Note: the PDK is modified. The flow below ran on ASAP7 with modified .lib files, in which the cells' delays, pin capacitances and power were randomly rescaled. The results are therefore not those of the original ASAP7. The other PDK files (.lef, .gds, wire RC) are unchanged.

<file path="config.mk">
export PLATFORM = asap7
export DESIGN_NAME = lock_access_controller
export DESIGN_NICKNAME = d
export VERILOG_FILES = /design/src/rtl/lock_access_controller_pkg.sv /design/src/rtl/lock_ctrl_timer.sv /design/src/rtl/lock_access_controller.sv
export SDC_FILE = /design/constraint.sdc
export NUM_CORES = 1
export LEC_CHECK = 0
export ABC_AREA = 1
export BC_NLDM_LIB_FILES = /design/modified/asap7sc7p5t_AO_RVT_FF_nldm_211120.lib /design/modified/asap7sc7p5t_INVBUF_RVT_FF_nldm_220122.lib /design/modified/asap7sc7p5t_OA_RVT_FF_nldm_211120.lib /design/modified/asap7sc7p5t_SIMPLE_RVT_FF_nldm_211120.lib /design/modified/asap7sc7p5t_SEQ_RVT_FF_nldm_220123.lib
export BUFFER_PORTS_ARGS = -buffer_cell BUFx2_ASAP7_75t_R
export CAP_MARGIN = 25
export CORE_MARGIN = 2
export CORE_UTILIZATION = 30
export CORNER = BC
export CTS_BUF_LIST = BUFx4_ASAP7_75t_R
export CTS_CLUSTER_DIAMETER = 40
export DETAILED_ROUTE_END_ITERATION = 8
export HOLD_SLACK_MARGIN = 12.0
export RECOVER_POWER = 50
export SYNTH_ARGS = -nofsm -noshare
export SYNTH_HDL_FRONTEND = slang
export SYNTH_HIERARCHICAL = 1
export SYNTH_MINIMUM_KEEP_SIZE = 0
export SYNTH_SLANG_ARGS = --single-unit
export TNS_END_PERCENT = 20
</file>
<file path="constraint.sdc">
# times in ps, capacitances in fF
create_clock -name clk -period 350 [get_ports clk]
set_clock_uncertainty 5 [all_clocks]
set_input_delay 17.5 -clock clk [delete_from_list [all_inputs] [get_ports clk]]
set_output_delay 17.5 -clock clk [all_outputs]
set_load 5 [all_outputs]
</file>
<file path="src/rtl/lock_access_controller_pkg.sv">
// rtl/lock_access_controller_pkg.sv - shared state encodings and helpers for the lock access controller
package lock_access_controller_pkg;

  // 3-bit encodings, kept stable so lock-core monitors can decode the state
  typedef enum logic [2:0] {
    ST_IDLE    = 3'd0,
    ST_ENTRY   = 3'd1,
    ST_OPEN    = 3'd2,
    ST_CLEAR   = 3'd3,
    ST_LOCKOUT = 3'd4
  } state_e;

  // Largest of three cycle counts, used to size the shared timer
  function automatic int max3(input int a, input int b, input int c);
    int m;
    m = a;
    if (b > m) m = b;
    if (c > m) m = c;
    return m;
  endfunction

endpackage

</file>
<file path="src/rtl/lock_ctrl_timer.sv">
// rtl/lock_ctrl_timer.sv - loadable down-counter with zero flag, stops at zero
module lock_ctrl_timer #(
  parameter int W = 5
) (
  input  logic         clk,
  input  logic         rst,
  input  logic         load_i,
  input  logic [W-1:0] load_val_i,
  output logic         zero_o
);

  logic [W-1:0] count_q;

  // Load wins over counting; the counter parks at zero instead of wrapping
  always_ff @(posedge clk) begin
    if (rst) begin
      count_q <= '0;
    end else if (load_i) begin
      count_q <= load_val_i;
    end else if (count_q != '0) begin
      count_q <= count_q - 1'b1;
    end
  end

  assign zero_o = (count_q == '0);

endmodule

</file>
<file path="src/rtl/lock_access_controller.sv">
// rtl/lock_access_controller.sv - press forwarding, entry timeout, door hold and lockout sequencing
module lock_access_controller
  import lock_access_controller_pkg::*;
#(
  parameter int ENTRY_TIMEOUT  = 16,
  parameter int OPEN_CYCLES    = 8,
  parameter int LOCKOUT_CYCLES = 32,
  parameter int MAX_FAILS      = 3,
  localparam int FAIL_W        = $clog2(MAX_FAILS + 1)
) (
  input  logic              clk,
  input  logic              rst,
  input  logic              btn_0_in,
  input  logic              btn_1_in,
  input  logic              lock_unlock,
  output logic              btn_0_out,
  output logic              btn_1_out,
  output logic              lock_clear,
  output logic              door_open,
  output logic              locked_out,
  output logic [FAIL_W-1:0] fail_count
);

  localparam int TIMER_MAX = max3(ENTRY_TIMEOUT, OPEN_CYCLES, LOCKOUT_CYCLES);
  localparam int TIMER_W   = $clog2(TIMER_MAX);

  state_e              state_q;
  logic                btn_0_q;
  logic                btn_1_q;
  logic                lock_clear_q;
  logic                door_open_q;
  logic                locked_out_q;
  logic [FAIL_W-1:0]   fail_count_q;

  logic                press;
  logic                idle_press;
  logic                entry_unlock;
  logic                entry_press;
  logic                entry_fail;
  logic [FAIL_W-1:0]   fail_inc;
  logic                lockout_hit;
  logic                timer_load;
  logic [TIMER_W-1:0]  timer_val;
  logic                timer_zero;

  assign press        = btn_0_in | btn_1_in;
  assign idle_press   = (state_q == ST_IDLE) & press;
  assign entry_unlock = (state_q == ST_ENTRY) & lock_unlock;
  assign entry_press  = (state_q == ST_ENTRY) & ~lock_unlock & press;
  assign entry_fail   = (state_q == ST_ENTRY) & ~lock_unlock & ~press & timer_zero;

  assign fail_inc     = (fail_count_q == FAIL_W'(MAX_FAILS)) ? fail_count_q
                                                             : fail_count_q + 1'b1;
  assign lockout_hit  = (fail_inc == FAIL_W'(MAX_FAILS));

  // Timer reloads only on entry to a timed state or on an accepted press
  always_comb begin
    timer_load = 1'b0;
    timer_val  = '0;
    if (idle_press || entry_press) begin
      timer_load = 1'b1;
      timer_val  = TIMER_W'(ENTRY_TIMEOUT - 1);
    end else if (entry_unlock) begin
      timer_load = 1'b1;
      timer_val  = TIMER_W'(OPEN_CYCLES - 1);
    end else if (entry_fail && lockout_hit) begin
      timer_load = 1'b1;
      timer_val  = TIMER_W'(LOCKOUT_CYCLES - 1);
    end
  end

  lock_ctrl_timer #(
    .W (TIMER_W)
  ) u_timer (
    .clk        (clk),
    .rst        (rst),
    .load_i     (timer_load),
    .load_val_i (timer_val),
    .zero_o     (timer_zero)
  );

  // Sequencing FSM with registered outputs; forwarded presses last one cycle
  always_ff @(posedge clk) begin
    if (rst) begin
      state_q      <= ST_IDLE;
      btn_0_q      <= 1'b0;
      btn_1_q      <= 1'b0;
      lock_clear_q <= 1'b0;
      door_open_q  <= 1'b0;
      locked_out_q <= 1'b0;
      fail_count_q <= '0;
    end else begin
      btn_0_q <= 1'b0;
      btn_1_q <= 1'b0;
      case (state_q)
        ST_IDLE: begin
          lock_clear_q <= 1'b0;
          if (press) begin
            btn_0_q <= btn_0_in;
            btn_1_q <= btn_1_in & ~btn_0_in;
            state_q <= ST_ENTRY;
          end
        end
        ST_ENTRY: begin
          if (lock_unlock) begin
            state_q      <= ST_OPEN;
            fail_count_q <= '0;
            door_open_q  <= 1'b1;
          end else if (press) begin
            btn_0_q <= btn_0_in;
            btn_1_q <= btn_1_in & ~btn_0_in;
          end else if (timer_zero) begin
            fail_count_q <= fail_inc;
            lock_clear_q <= 1'b1;
            if (lockout_hit) begin
              state_q      <= ST_LOCKOUT;
              locked_out_q <= 1'b1;
            end else begin
              state_q <= ST_CLEAR;
            end
          end
        end
        ST_OPEN: begin
          if (timer_zero) begin
            door_open_q  <= 1'b0;
            lock_clear_q <= 1'b1;
            state_q      <= ST_CLEAR;
          end
        end
        ST_CLEAR: begin
          lock_clear_q <= 1'b0;
          state_q      <= ST_IDLE;
        end
        ST_LOCKOUT: begin
          if (timer_zero) begin
            fail_count_q <= '0;
            locked_out_q <= 1'b0;
            lock_clear_q <= 1'b0;
            state_q      <= ST_IDLE;
          end
        end
        default: begin
          state_q      <= ST_IDLE;
          lock_clear_q <= 1'b0;
          door_open_q  <= 1'b0;
          locked_out_q <= 1'b0;
        end
      endcase
    end
  end

  assign btn_0_out  = btn_0_q;
  assign btn_1_out  = btn_1_q;
  assign lock_clear = lock_clear_q;
  assign door_open  = door_open_q;
  assign locked_out = locked_out_q;
  assign fail_count = fail_count_q;

endmodule
</file>
<file path="asap7_excerpts/config.mk">
# From asap7/config.mk (excerpt)
# The design's config.mk overrides what is set with ?=.
export DONT_USE_CELLS          = *x1p*_ASAP7* *xp*_ASAP7*
export DONT_USE_CELLS          += SDF* ICG*
export MIN_ROUTING_LAYER       ?= M2
export MIN_CLK_ROUTING_LAYER   ?= M4
export MAX_ROUTING_LAYER       ?= M7
</file>
<file path="asap7_excerpts/tech.lef">
# From asap7/lef/asap7_tech_1x_201209.lef (excerpt)
LAYER M2
  TYPE ROUTING ;
  DIRECTION HORIZONTAL ;
  WIDTH 0.018 ;
  PITCH 0.045 0.036 ;
END M2
LAYER M3
  TYPE ROUTING ;
  DIRECTION VERTICAL ;
  PITCH 0.036 ;
  WIDTH 0.018 ;
END M3
LAYER M4
  TYPE ROUTING ;
  DIRECTION HORIZONTAL ;
  PITCH 0.048 ;
  WIDTH 0.024 ;
END M4
LAYER M5
  TYPE ROUTING ;
  DIRECTION VERTICAL ;
  PITCH 0.048 ;
  WIDTH 0.024 ;
END M5
LAYER M6
  TYPE ROUTING ;
  DIRECTION HORIZONTAL ;
  PITCH 0.064 ;
  WIDTH 0.032 ;
END M6
LAYER M7
  TYPE ROUTING ;
  DIRECTION VERTICAL ;
  PITCH 0.064 ;
  WIDTH 0.032 ;
  TYPE ROUTING ;
  DIRECTION VERTICAL ;
END M7
# From asap7/lef/asap7sc7p5t_28_R_1x_220121a.lef (excerpt)
SITE asap7sc7p5t
  CLASS CORE ;
  SIZE 0.054 BY 0.270 ;
END asap7sc7p5t
</file>
<file path="asap7_excerpts/setRC.tcl">
# From asap7/setRC.tcl (excerpt)
# kohm/um and fF/um, for estimates until the routed wires are extracted.
set_layer_rc -layer M2 -resistance 4.62311E-02 -capacitance 1.84542E-01
set_layer_rc -layer M3 -resistance 3.63251E-02 -capacitance 1.53955E-01
set_layer_rc -layer M4 -resistance 2.03083E-02 -capacitance 1.89434E-01
set_layer_rc -layer M5 -resistance 1.93005E-02 -capacitance 1.71593E-01
set_layer_rc -layer M6 -resistance 1.18619E-02 -capacitance 1.76146E-01
set_layer_rc -layer M7 -resistance 1.25311E-02 -capacitance 1.47030E-01
set_wire_rc -signal -resistance 3.23151E-02 -capacitance 1.73323E-01
set_wire_rc -clock -resistance 5.13971E-02 -capacitance 1.44549E-01
</file>
<file path="asap7_excerpts/modified/cells.lib">
/* modified .lib: these are not the original PDK's values */
/* Excerpt of the modified library that the flow read. It holds, for a selection of cell families,
   the type with the most instances after synthesis of the first run. Some cells of the worst setup
   path after layout of the first run are included. Some of that path's arcs have their delay table,
   with only the index points near the path's slews and loads. Where several tables fit an arc's
   edges, the slowest sets its delay; tables that set no delay on this path are left out. The other
   tables are samples, cut to their first index points. All files have the units and conditions of
   the first. Other cells, attributes and tables are omitted. */
/* /design/modified/asap7sc7p5t_AO_RVT_FF_nldm_211120.lib (modified) */
library (asap7sc7p5t_AO_RVT_FF_nldm_211120) {
  delay_model : table_lookup;
  capacitive_load_unit (1,ff);
  leakage_power_unit : "1pW";
  time_unit : "1ps";
  voltage_unit : "1V";
  nom_voltage : 0.77;
  lu_table_template (delay_template_7x7_x1) {
    variable_1 : input_net_transition;
    variable_2 : total_output_net_capacitance;
  }
  cell (AOI21x1_ASAP7_75t_R) {
    area : 0.11664;
    leakage_power () {
      value : 53.3231;
    }
    pin (Y) {
      direction : output;
      function : "(!A1 * !B) + (!A2 * !B)";
      timing () {
        related_pin : "A2";
        timing_sense : negative_unate;
        timing_type : combinational;
        cell_fall (delay_template_7x7_x1) {
          index_1 ("5, 10, 20");
          index_2 ("0.36, 0.72");
          values ( \
            "3.85979, 4.41157", \
            "4.44601, 5.05826", \
            "5.31344, 6.02761" \
          );
        }
      }
    }
    pin (A1) {
      direction : input;
      capacitance : 1.33897;
    }
    pin (A2) {
      direction : input;
      capacitance : 1.17695;
    }
    pin (B) {
      direction : input;
      capacitance : 1.34095;
    }
  }
}
/* /design/modified/asap7sc7p5t_INVBUF_RVT_FF_nldm_220122.lib (modified) */
library (asap7sc7p5t_INVBUF_RVT_FF_nldm_211120) {
  lu_table_template (delay_template_7x7_x1) {
    variable_1 : input_net_transition;
    variable_2 : total_output_net_capacitance;
  }
  power_lut_template (power_template_7x7_x1) {
    variable_1 : input_transition_time;
    variable_2 : total_output_net_capacitance;
  }
  cell (BUFx2_ASAP7_75t_R) {
    area : 0.0729;
    pin (Y) {
      direction : output;
      function : "A";
      timing () {
        related_pin : "A";
        timing_sense : positive_unate;
        timing_type : combinational;
        cell_fall (delay_template_7x7_x1) {
          index_1 ("5, 10, 20");
          index_2 ("1.44, 2.88");
          values ( \
            "12.3235, 14.3571", \
            "13.8304, 15.8655", \
            "16.7059, 18.749" \
          );
        }
      }
    }
    pin (A) {
      direction : input;
      capacitance : 0.559731;
    }
  }
  cell (BUFx6f_ASAP7_75t_R) {
    area : 0.1458;
    leakage_power () {
      value : 125.246;
    }
    pin (Y) {
      direction : output;
      function : "A";
    }
    pin (A) {
      direction : input;
      capacitance : 1.29317;
    }
  }
  cell (INVx1_ASAP7_75t_R) {
    area : 0.04374;
    leakage_power () {
      value : 18.2651;
    }
    pin (Y) {
      direction : output;
      function : "!A";
      timing () {
        related_pin : "A";
        timing_sense : negative_unate;
        timing_type : combinational;
        cell_rise (delay_template_7x7_x1) {
          index_1 ("5, 10");
          index_2 ("2.88, 5.76");
          values ( \
            "7.54763, 12.7642", \
            "8.68586, 13.9296" \
          );
        }
      }
      internal_power () {
        related_pin : "A";
        rise_power (power_template_7x7_x1) {
          index_1 ("5, 10, 20");
          index_2 ("0.72, 1.44");
          values ( \
            "0.157675, 0.162391", \
            "0.151814, 0.154652", \
            "0.153861, 0.15497" \
          );
        }
      }
    }
    pin (A) {
      direction : input;
      capacitance : 0.758925;
    }
  }
}
/* /design/modified/asap7sc7p5t_OA_RVT_FF_nldm_211120.lib (modified) */
library (asap7sc7p5t_OA_RVT_FF_nldm_211120) {
  lu_table_template (delay_template_7x7_x1) {
    variable_1 : input_net_transition;
    variable_2 : total_output_net_capacitance;
  }
  cell (OA21x2_ASAP7_75t_R) {
    area : 0.10206;
    leakage_power () {
      value : 85.243;
    }
    pin (Y) {
      direction : output;
      function : "(A1 * B) + (A2 * B)";
      timing () {
        related_pin : "B";
        timing_sense : positive_unate;
        timing_type : combinational;
        when : "(A1 * !A2)";
        cell_fall (delay_template_7x7_x1) {
          index_1 ("10, 20, 40");
          index_2 ("1.44, 2.88, 5.76");
          values ( \
            "8.61393, 9.93409, 12.2104", \
            "10.5073, 11.8397, 14.1306", \
            "13.2309, 14.6506, 17.0097" \
          );
        }
      }
    }
    pin (A1) {
      direction : input;
      capacitance : 0.8657;
    }
    pin (A2) {
      direction : input;
      capacitance : 0.907886;
    }
    pin (B) {
      direction : input;
      capacitance : 0.890849;
    }
  }
}
/* /design/modified/asap7sc7p5t_SIMPLE_RVT_FF_nldm_211120.lib (modified) */
library (asap7sc7p5t_SIMPLE_RVT_FF_nldm_250407) {
  lu_table_template (delay_template_7x7) {
    variable_1 : input_net_transition;
    variable_2 : total_output_net_capacitance;
  }
  power_lut_template (power_template_7x7) {
    variable_1 : input_transition_time;
    variable_2 : total_output_net_capacitance;
  }
  cell (AND2x2_ASAP7_75t_R) {
    area : 0.08748;
    cell_leakage_power : 42.9531;
    leakage_power () {
      value : 42.9531;
    }
    pin (Y) {
      direction : output;
      function : "(A * B)";
      timing () {
        related_pin : "A";
        timing_sense : positive_unate;
        timing_type : combinational;
        cell_rise (delay_template_7x7) {
          index_1 ("5, 10, 20");
          index_2 ("1.44, 2.88");
          values ( \
            "12.1676, 14.2511", \
            "12.9798, 15.0613", \
            "14.4292, 16.5217" \
          );
        }
      }
    }
    pin (A) {
      direction : input;
      capacitance : 0.593803;
    }
    pin (B) {
      direction : input;
      capacitance : 0.605862;
    }
  }
  cell (NAND2x1_ASAP7_75t_R) {
    area : 0.08748;
    cell_leakage_power : 56.9578;
    leakage_power () {
      value : 56.9578;
    }
    pin (Y) {
      direction : output;
      function : "(!A) + (!B)";
      internal_power () {
        related_pin : "B";
        rise_power (power_template_7x7) {
          index_1 ("5, 10, 20");
          index_2 ("0.72, 1.44, 2.88");
          values ( \
            "0.258992, 0.283162, 0.305277", \
            "0.236216, 0.257186, 0.281577", \
            "0.228164, 0.240709, 0.257539" \
          );
        }
      }
    }
    pin (A) {
      direction : input;
      capacitance : 1.13293;
    }
    pin (B) {
      direction : input;
      capacitance : 1.13458;
    }
  }
  cell (NAND3x1_ASAP7_75t_R) {
    area : 0.16038;
    pin (Y) {
      direction : output;
      function : "(!A) + (!B) + (!C)";
      timing () {
        related_pin : "A";
        timing_sense : negative_unate;
        timing_type : combinational;
        cell_rise (delay_template_7x7) {
          index_1 ("20, 40");
          index_2 ("5.76, 11.52");
          values ( \
            "15.9205, 25.3123", \
            "20.0739, 29.5059" \
          );
        }
      }
    }
    pin (A) {
      direction : input;
      capacitance : 1.49171;
    }
    pin (B) {
      direction : input;
      capacitance : 1.45106;
    }
    pin (C) {
      direction : input;
      capacitance : 1.40008;
    }
  }
  cell (NOR2x1_ASAP7_75t_R) {
    area : 0.08748;
    cell_leakage_power : 20.6428;
    leakage_power () {
      value : 20.6428;
    }
    pin (Y) {
      direction : output;
      function : "(!A * !B)";
    }
    pin (A) {
      direction : input;
      capacitance : 1.45985;
    }
    pin (B) {
      direction : input;
      capacitance : 1.47961;
    }
  }
  cell (NOR2x2_ASAP7_75t_R) {
    area : 0.1458;
    pin (Y) {
      direction : output;
      function : "(!A * !B)";
      timing () {
        related_pin : "A";
        timing_sense : negative_unate;
        timing_type : combinational;
        cell_rise (delay_template_7x7) {
          index_1 ("10, 20");
          index_2 ("2.88, 5.76");
          values ( \
            "9.22466, 12.7095", \
            "11.0125, 14.88" \
          );
        }
      }
    }
    pin (A) {
      direction : input;
      capacitance : 2.82514;
    }
    pin (B) {
      direction : input;
      capacitance : 2.98362;
    }
  }
  cell (OR2x4_ASAP7_75t_R) {
    area : 0.11664;
    cell_leakage_power : 123.012;
    leakage_power () {
      value : 123.012;
    }
    pin (Y) {
      direction : output;
      function : "(A) + (B)";
    }
    pin (A) {
      direction : input;
      capacitance : 0.825143;
    }
    pin (B) {
      direction : input;
      capacitance : 0.823569;
    }
  }
  cell (OR4x1_ASAP7_75t_R) {
    area : 0.10206;
    pin (Y) {
      direction : output;
      function : "(A) + (B) + (C) + (D)";
      timing () {
        related_pin : "B";
        timing_sense : positive_unate;
        timing_type : combinational;
        cell_fall (delay_template_7x7) {
          index_1 ("10, 20");
          index_2 ("1.44, 2.88, 5.76");
          values ( \
            "20.671, 24.1967, 30.1367", \
            "22.2709, 25.7983, 31.7443" \
          );
        }
      }
    }
    pin (A) {
      direction : input;
      capacitance : 0.945979;
    }
    pin (B) {
      direction : input;
      capacitance : 0.883649;
    }
    pin (C) {
      direction : input;
      capacitance : 0.881761;
    }
    pin (D) {
      direction : input;
      capacitance : 0.907838;
    }
  }
}
/* /design/modified/asap7sc7p5t_SEQ_RVT_FF_nldm_220123.lib (modified) */
library (asap7sc7p5t_SEQ_RVT_FF_nldm_220123) {
  lu_table_template (delay_template_7x7) {
    variable_1 : input_net_transition;
    variable_2 : total_output_net_capacitance;
  }
  power_lut_template (passive_power_template_7x1) {
    variable_1 : input_transition_time;
  }
  cell (DFFHQNx1_ASAP7_75t_R) {
    area : 0.2916;
    leakage_power () {
      value : 110.01;
    }
    pin (QN) {
      direction : output;
      function : "IQN";
      timing () {
        related_pin : "CLK";
        timing_sense : non_unate;
        timing_type : rising_edge;
        cell_rise (delay_template_7x7) {
          index_1 ("10, 20");
          index_2 ("1.44, 2.88, 5.76");
          values ( \
            "22.3992, 25.5619, 30.8614", \
            "23.9105, 27.069, 32.3575" \
          );
        }
      }
    }
    pin (CLK) {
      direction : input;
      capacitance : 0.756914;
      internal_power () {
        when : "(!D * !QN)";
        fall_power (passive_power_template_7x1) {
          index_1 ("5, 10");
          values ( \
            "1.09491, 1.08607" \
          );
        }
      }
    }
    pin (D) {
      direction : input;
      capacitance : 0.900957;
    }
    ff (IQN,IQNN) {
      clocked_on : "CLK";
      next_state : "!D";
    }
  }
}
</file>
Results with the modified .lib:
; After elaboration in Yosys (flattened, before gate mapping)
; Cells that the tools add are included.
[word_totals]
regBits = 15
inputBits = 5
output_inout_bits = 7
word_cells = 93
[classes]
addsub = 2
n_eq_ne = 16
mux = 40
bitwise_logic = 13
n_reduce_logical = 14
[op_table]
columns = cell, n
row1 = $mux 5, 5
row2 = $mux 3, 7
row3 = $mux 1, 16
row4 = $ne 2x2->1 const B, 8
row5 = $pmux 3 s4, 1
row6 = $mux 2, 5
row7 = $pmux 1 s3, 3
row8 = $and 1x1->1, 7
row9 = $eq 3x2->1 const B, 2
row10 = $ne 3x3->1 const B, 2
row11 = $reduce_and 3->1, 2
row12 = $reduce_and 6->1, 1
row13 = $reduce_or 3->1, 2
row14 = $logic_not 5->1, 1
row15 = $not 1->1, 5
row16 = $reduce_and 5->1, 1
row17 = $reduce_bool 5->1, 1
row18 = $sub 5x1->5 const B, 1
row19 = $eq 2x2->1 const B, 2
row20 = $pmux 1 s2, 2
row21 = $pmux 2 s2, 1
row22 = $reduce_and 4->1, 1
row23 = $reduce_bool 2->1, 2
row24 = $eq 3x1->1 const B, 1
row25 = other kinds (6), 6

; Depth between registers and ports, before layout
; Gate-level depths: netlist of the first run.
[logic_depth]
depth_word = 9
mapped_depth = 14
mapped_depth_nobuf = 12

; Modules after synthesis
; Netlist of the first run, hierarchy kept.
[by_module_without_submodules]
columns = module, n_inst, cells_each, area_per_inst_um2, seq_area_each_um2
row1 = lock_access_controller, 1, 108, 12.699, 2.916
row2 = lock_ctrl_timer, 1, 43, 5.118, 1.458

; Least setup slack after synthesis of the first run
; Ideal clock, no wire load.
[synth_path]
kind = flip-flop to flip-flop
from = reg u_timer.count_q[0]
to = reg u_timer.count_q[3]
setup_ps = 8.5
arrival_ps = 172.6
required_time_ps = 336.5
slack_ps = 163.8
path_stages_with_launch = 15
path_buffers = 2
synth_period_minus_slack_ps = 186.2
cell_sequence = DFFHQNx1 BUFx6f NAND2x2 NOR2x2 NAND2x2 INVx1 BUFx4f NAND3x1 OR4x2 NAND3x1 INVx2 OA21x2 NAND2x1 NAND3x1 INVx2
[synth_via]
elab_chain_len = 7
elab_cells_between_ends = 14
cone_classes = add/sub (1) / mux (8) / bitwise (1) / reduce/logical (4)
[synth_lines]
columns = item, line_no
row1 = "start, declared", lock_ctrl_timer.sv:12  ; logic [W-1:0] count_q;
row2 = "start signal, assigned", lock_ctrl_timer.sv:19  ; count_q <= load_val_i;
row3 = "start signal, assigned", lock_ctrl_timer.sv:21  ; count_q <= count_q - 1'b1;
row4 = $logic_not 5->1 *, lock_ctrl_timer.sv:25  ; assign zero_o = (count_q == '0);
row5 = named net timer_zero, lock_access_controller.sv:44  ; logic timer_zero;
row6 = $and 1x1->1 *, lock_access_controller.sv:50  ; assign entry_fail = (state_q == ST_ENTRY) & ~lock_unlock & ~press & timer_zero;
row7 = $logic_and 1x1->1 *, lock_access_controller.sv:66  ; end else if (entry_fail && lockout_hit) begin
row8 = $mux 1 *, lock_access_controller.sv:66
row9 = $mux 1 *, lock_access_controller.sv:63  ; end else if (entry_unlock) begin
row10 = $mux 1 *, lock_access_controller.sv:60  ; if (idle_press || entry_press) begin
row11 = named net timer_load, lock_access_controller.sv:42  ; logic timer_load;
row12 = $mux 5 / $reduce_bool 2->1 (equally long branches), n/a
; Mark *: on every way through the listed nets, which the timed path passes. The rest lies on a longest branch. The select of a mux whose other input is x is not followed.
; A chain may end at the register's enable or synchronous reset.

; Worst setup path after layout of the first run
[layout_path]
from = reg u_timer.count_q[0]
to = reg u_timer.count_q[4]
; The elaborated chain is that of the path after synthesis.

; Cells and area after synthesis of the first run, for the excerpt's cell types
[synth_cells_by_type]
columns = cell, n, total_area_um2
row1 = NAND2x1, 32, 2.799
row2 = INVx1, 31, 1.356
row3 = DFFHQNx1, 15, 4.374
row4 = NAND3x1, 15, 2.406
row5 = AOI21x1, 10, 1.166
row6 = OA21x2, 6, 0.612
row7 = BUFx6f, 4, 0.583
row8 = NOR2x1, 2, 0.175
row9 = NOR2x2, 1, 0.146
row10 = OR2x4, 1, 0.117
row11 = OR4x1, 1, 0.102
row12 = AND2x2, 1, 0.087
row13 = types not in the excerpt (14), 32, 3.893
row14 = all cells, 151, 17.817

; Worst setup path after layout of the first run, arc by arc
; Extracted parasitics: loads include the wires, and delays are computed at the effective capacitance, not at the whole load.
[layout_path_start]
kind = flip-flop to flip-flop
launch_clk_at_ps = 35.4
[layout_arcs]
columns = cell, pins, edges, input_wire_delay_ps, in_slew_ps, fanout, load_cap_fF, cell_delay_ps, t_out_ps
row1 = DFFHQNx1, CLK to QN, rise to rise, 0.0, 15.9, 4, 5.49, 31.0, 66.4
row2 = NAND2x1, B to Y, rise to fall, 0.3, 24.2, 4, 5.92, 12.9, 79.6
row3 = NOR2x2, A to Y, fall to rise, 0.4, 19.8, 2, 3.93, 12.3, 92.3
row4 = NAND2x2, B to Y, rise to fall, 0.3, 15.4, 3, 3.33, 5.9, 98.4
row5 = INVx1, A to Y, fall to rise, 0.2, 7.9, 5, 5.75, 13.3, 111.9
row6 = NAND3x1, C to Y, rise to fall, 0.2, 25.8, 4, 5.36, 11.3, 123.4
row7 = OR4x1, B to Y, fall to fall, 0.6, 18.6, 4, 4.88, 29.5, 153.5
row8 = NAND3x1, A to Y, fall to rise, 0.4, 24.0, 7, 9.25, 22.2, 176.1
row9 = INVx2, A to Y, rise to fall, 0.6, 40.5, 7, 8.37, 15.0, 191.6
row10 = OA21x2, B to Y, fall to fall, 1.0, 21.7, 2, 2.46, 11.6, 204.2
row11 = NAND2x1, B to Y, fall to rise, 0.2, 6.7, 1, 1.38, 5.2, 209.6
row12 = AOI21x1, A2 to Y, rise to fall, 0.1, 8.2, 1, 0.62, 4.7, 214.4
row13 = BUFx2, A to Y, fall to fall, 0.0, 9.0, 1, 0.97, 12.8, 227.3
[layout_capture]
arrival_ps = 227.4
required_time_ps = 380.3
slack_ps = 152.9

Results with the modified .lib:
==> results_dict.tcl, run 1 <==
set metrics [dict create \
    status "finished, final reports clean" \
    io_buffers 11 \
    comb_power_share_pct 58.8 \
    path_clk_slew_ps 16 \
    post-route-period-util_pct 56.31 \
    grt-ovfl-total 0 \
    cp_slowest_stage_delay_ps 31 \
    p_clk_share_pct 9.4 \
    wl_m3_um 139 \
    power.net_switching_w 0.0002601 \
    route.vias.total 1150 \
    sw_frac_of_total_pct 49.10 \
    ys.flop_type "DFFHQNx1" \
    critPathCaptureType "register" \
    clock_latency_ps 36 \
    finalHoldViolations 0 \
    worst_path_max_delay_cell "DFFHQNx1" \
    p_int_w 0.0002697 \
    yosys_warnings 33 \
    rsz0062_at_grt "false" \
    drtAntennaViolNets 0 \
    ios 12 \
    cap_violations 0 \
    die_x_um 11.71 \
    async_flop_share_pct 0 \
    final_nets 177 \
    yosysSeqAreaShare_pct 24.55 \
    power_density_nw_per_um2 25940 \
    path_max_fanout 7 \
    drt-wirelength-per-cell_um 1.307 \
    drc 0 \
    dr.pass1.iters 2 \
    drv_slew 0 \
    drive_gt1_share_pct 28.65 \
    max_slew_margin_pct 87.28 \
    seq_power_share_pct 31.8 \
    final_util_pct 36.80 \
    finalCriticalPeriod_ps 197.1 \
    drtIter0Drc 26 \
    synth-seq-cells 15 \
    wl_um 294 \
    preCtsSetupSlack_ps 161.2 \
    hold_class "reg -> reg" \
    gp_congestion 0.5350 \
    crit_arrival_ps 227 \
    hpwl_um 235.2 \
    start_util_pct 32.10 \
    cts.path.max_buffers 2 \
    coreArea_um2 55.51 \
    viasPerCell 5.111 \
    synth_area_leader_cell "DFFHQNx1" \
    synthCells 151 \
    diodes 0 \
    grt_first_pass_wirelength_um 500 \
    synth_top_area_share_pct 24.55 \
    cts_setup_buffers 0 \
    cts_buffers 3 \
    die_h_um 11.71 \
    dieArea_um2 137.0 \
    crit_family "simple AND/OR/NAND/NOR gates" \
    setup_tns_ps 0 \
    rows 27 \
    syn_to_final_growth_pct 14.65 \
    synth_area_leaders "DFFHQNx1, NAND2x1, NAND3x1" \
    setup_violations 0 \
    layout_setup_ws_ps 152.9 \
    fmax_mhz 5074 \
    syn_nets 156 \
    worst-path-buf-inv 3 \
    cp.required_ps 380 \
    vdd_drop_max_mv 3.425 \
    root_buffer "BUFx4" \
    regArea_um2 4.374 \
    cts.sinks 15 \
    path_cells "NAND2x1 > NOR2x2 > NAND2x2 > INVx1 > NAND3x1 > OR4x1 > NAND3x1 > INVx2 > OA21x2 > NAND2x1 > AOI21x1 > BUFx2" \
    fill_cells 276 \
    m2Wirelength_um 124 \
    htree_levels 1 \
    grt_pass1_vias 1144 \
    grt_max_degree 9 \
    cts_tree "done" \
    start_kind "register" \
    avgSynthCellArea_um2 0.1180 \
    worstSetupPathType "reg -> reg" \
    syn_area_um2 17.82 \
    leakage_nw 8.364 \
    wl_m4_um 17 \
    synth_cell_type_count 26 \
    track_usage_pct 2.813 \
    tightest_slew_ps 40.71 \
    multiInputGateArea_um2 10.67 \
]
==> path summary, 6_finish.rpt <==
path | depth (start not counted) | end | slack (ps) | from
setup / recovery | 12 | u_timer/count_q[4]$_SDFFE_PP0P_ | 153 | u_timer/count_q[0]$_SDFFE_PP0P_
hold / removal | 1 | locked_out$_SDFFE_PP0P_ | 17 | locked_out$_SDFFE_PP0P_
setup reg to reg | 12 | u_timer/count_q[4]$_SDFFE_PP0P_ | 153 | u_timer/count_q[0]$_SDFFE_PP0P_
hold reg to reg | 1 | locked_out$_SDFFE_PP0P_ | 17 | locked_out$_SDFFE_PP0P_
==> cell usage in the layout (no fill, tap or decap), drive strengths merged <==
master / n
AND2: 1
AO21: 6
AO31: 1
AOI21: 10
AOI211: 1
BUF: 25
DFFHQN: 15
INV: 40
NAND2: 38
NAND3: 17
NOR2: 3
NOR3: 1
OA21: 6
OAI21: 4
OR2: 1
OR4: 2
==> stage by stage <==
stage | hold WS (ps) | std cells | instance area, um^2 | total power, W
after CTS | 17.22 | 225 | 20.56 | 0.0005382
final | 17.01 | 225 | 20.43 | 0.0005298
after global placement | 16.95 | 210 | 19.41 | 0.0004883
after global routing | 17.38 | 225 | 20.43 | 0.0005481
after detailed placement | 17.10 | 210 | 19.41 | 0.0004868
after floorplan | 10.21 | 151 | 17.82 | 0.0004832
==> power groups by stage <==
stage                     Sequential, W  Clock (W)  Combinational (W)
after floorplan                0.000158          0           0.000325
final                          0.000168  0.0000497           0.000312
after global routing           0.000170  0.0000531           0.000325
after detailed placement       0.000176          0           0.000311
after global placement         0.000176          0           0.000313
after CTS                      0.000172  0.0000511           0.000315
==> state kept, by name, summed over array words and instances, names as in the netlist <==
signal / flops
fail_count: 2
btn_1_out: 1
state_q: 3
lock_clear: 1
u_timer/count_q: 5
locked_out: 1
door_open: 1
btn_0_out: 1
==> what timing repair did <==
item,in CTS,in global routing
hold buffers,11,0
gates resized for setup,0,0
hold endpoints to repair,12,0
==> kinds of logic after synthesis <==
logic type | synth area share [%]
compound gates | 17.84
buf+inv | 15.14
flops | 24.55
simple gates | 42.47
==> final cells by class <==
type | count | area share (%)
clock inverters | 1 | 0.2141
clock buffers | 3 | 1.499
multi-input cells | 91 | 52.25
well taps | 54 | 7.709
repair buffers | 22 | 7.852
inverters | 39 | 9.065
flip-flops and latches | 15 | 21.41
==> metal layers <==
metal / vias up / part of all wire (%) / track usage [%]
M7: - / 0 / 0
M6: 0 / 0 / 0
M5: 0 / 4.1 / 1.049
M4: 10 / 5.8 / 0.9924
M3: 35 / 47 / 5.428
M2: 608 / 42 / 6.196
M1: 497 / - / -
==> synth_stat cells, types with 2 or more instances <==
cell type and number:
NAND2x1 32, OA21x2 6, NOR2x1 2, OAI21x1 4
NAND2x2 6, BUFx6f 4, NAND3x1 15, DFFHQNx1 15
AO21x1 6, INVx1 31, NAND3x2 2, AOI21x1 10
INVx2 5
Note: power is estimated with default switching activity, not from simulation.
==> inputs of run 2 (changes only) <==
==> constraint.sdc (replaced) <==
# times in ps, capacitances in fF
create_clock -name clk -period 174 [get_ports clk]
set_clock_uncertainty 5 [all_clocks]
set_input_delay 8.7 -clock clk [delete_from_list [all_inputs] [get_ports clk]]
set_output_delay 8.7 -clock clk [all_outputs]
set_load 5 [all_outputs]
Results with the modified .lib:
==> run 2 against run 1 <==
Effect of this change: global-route usage grew 0.065 points; critical endpoint unchanged; cell area grew 5.1%; sequential cell count unchanged; utilization grew 1.9 points; non-clock buffer count is 8 higher; cell count grew 3.6%; sequential power rose by 99%; worst setup slack got worse by 140 ps; combinational power up 120%; critical path type unchanged; count of clock-buffer cells in the layout unchanged.
==> results_dict.tcl, run 2 (synthesized netlist as in run 1, its figures left out) <==
set metrics [dict create \
    setup_violations 0 \
    cts.path.max_buffers 2 \
    viasPerCell 4.918 \
    start_kind "register" \
    crit_arrival_ps 193 \
    diodes 0 \
    die_h_um 11.71 \
    drt-wirelength-per-cell_um 1.296 \
    grt_max_degree 10 \
    route.vias.total 1146 \
    drc 0 \
    dieArea_um2 137.0 \
    tightest_slew_ps 41.19 \
    m2Wirelength_um 122 \
    wl_um 302 \
    max_slew_margin_pct 87.13 \
    post-route-period-util_pct 94.67 \
    finalCriticalPeriod_ps 164.7 \
    rows 27 \
    clock_latency_ps 37 \
    p_total_w 0.001120 \
    finalHoldViolations 0 \
    final_cell_mix "NAND2x1, INVx1, BUFx2" \
    hold_class "in -> reg" \
    worst_path_max_delay_cell "OR4x2" \
    gp_congestion 0.5225 \
    cts_setup_buffers 0 \
    cap_violations 0 \
    hpwl_um 236.2 \
    setup_tns_ps 0 \
    grt_pass1_vias 1141 \
    drtAntennaViolNets 0 \
    cts_buffers 3 \
    path_cells "NAND2x2 > NOR2x2 > NAND2x2 > INVx2 > NAND3x2 > OR4x2 > NAND3x2 > BUFx3 > NAND2x1 > AOI21x1 > BUFx2" \
    drive_gt1_share_pct 35.20 \
    top_layer_used "M5" \
    cp_slowest_stage_delay_ps 31 \
    hold-path-cell-count 6 \
    cp.required_ps 202 \
    wl_m4_um 14 \
    path_max_fanout 6 \
    ios 12 \
    start_util_pct 32.10 \
    syn_to_final_growth_pct 20.46 \
    rsz0062_at_grt "false" \
    layout_commonest_cell "NAND2x1" \
    track_usage_pct 2.878 \
    dpl_cell_area_um2 20.05 \
    largest_reg_flops 5 \
    cts_tree "done" \
    die_x_um 11.71 \
    largest-register "u_timer/count_q" \
    wl_m3_um 152 \
    drv_slew 0 \
    reg2reg_depth 11 \
    path_clk_slew_ps 18 \
    io_buffers 11 \
    critPathCaptureType "register" \
    htree_levels 1 \
    vdd_drop_max_mv 7.930 \
    grt-ovfl-total 0 \
    drtIter0Drc 24 \
    cts.sinks 15 \
    root_buffer "BUFx4" \
    final_cell_area_um2 21.46 \
    grt_first_pass_wirelength_um 505 \
    power_density_nw_per_um2 52190 \
    coreArea_um2 55.51 \
    final_nets 185 \
    status "finished, final reports clean" \
    leakage_nw 8.919 \
    worstSetupPathType "reg -> reg" \
    fmax_mhz 6071 \
    dr.pass1.iters 2 \
]
## run 2: worst paths after layout
kind	from	endpoint	slack [ps]
hold / removal	btn_1_in	locked_out$_SDFFE_PP0P_	13
setup / recovery	u_timer/count_q[1]$_SDFFE_PP0P_	u_timer/count_q[4]$_SDFFE_PP0P_	9
hold reg to reg	locked_out$_SDFFE_PP0P_	locked_out$_SDFFE_PP0P_	17
setup reg to reg	u_timer/count_q[1]$_SDFFE_PP0P_	u_timer/count_q[4]$_SDFFE_PP0P_	9
## run 2: what timing repair did
item | 4_1_cts | 5_1_grt
endpoints found under the hold margin | 15 | 0
hold buffers | 15 | 0
gates resized for setup | 0 | 0
## run 2: worst max-delay path, delay by kind of cell, from the launching register on
family / cells / cell delay (ps)
flip-flops: 1 / 31
AND/OR/NAND/NOR: 7 / 80
AO/OA/AOI/OAI: 1 / 5
buffers and inverters: 3 / 38
## run 2: layer usage
layer  vias up  global-route usage, %
M2         599                  5.777
M5           0                 0.8693
M3          23                  5.962
M6           0                      0
M7           -                      0
M4          13                  1.313
M1         511                      -
## run 2: layout make-up
class | count | area [um^2]
fillers | 291 | 34.04
multi-input cells | 91 | 11.01
flip-flops and latches | 15 | 4.374
repair buffers | 30 | 2.245
inverters | 39 | 1.881
well taps | 54 | 1.575
clock buffers | 3 | 0.3062
clock inverters | 1 | 0.07290
## run 2: through the flow
| stage | cells | worst slack (ps) | hold WS (ps) | utilization [%] |
|---|---|---|---|---|
| after floorplan | 151 | 0.2919 | 1.410 | - |
| after global placement | 214 | 11.86 | 17.10 | 36.12 |
| after detailed placement | 214 | 9.674 | 17.29 | 36.12 |
| after CTS | 233 | 9.497 | 13.28 | 38.77 |
| after global routing | 233 | 2.912 | 14.26 | 38.67 |
| final | 233 | 9.283 | 13.04 | 38.67 |
## run 2: where the power goes
group	internal, W	switching (W)
Sequential	0.000288	0.0000462
Combinational	0.000243	0.000437
Clock	0.0000431	0.0000632
Total	0.000574	0.000546
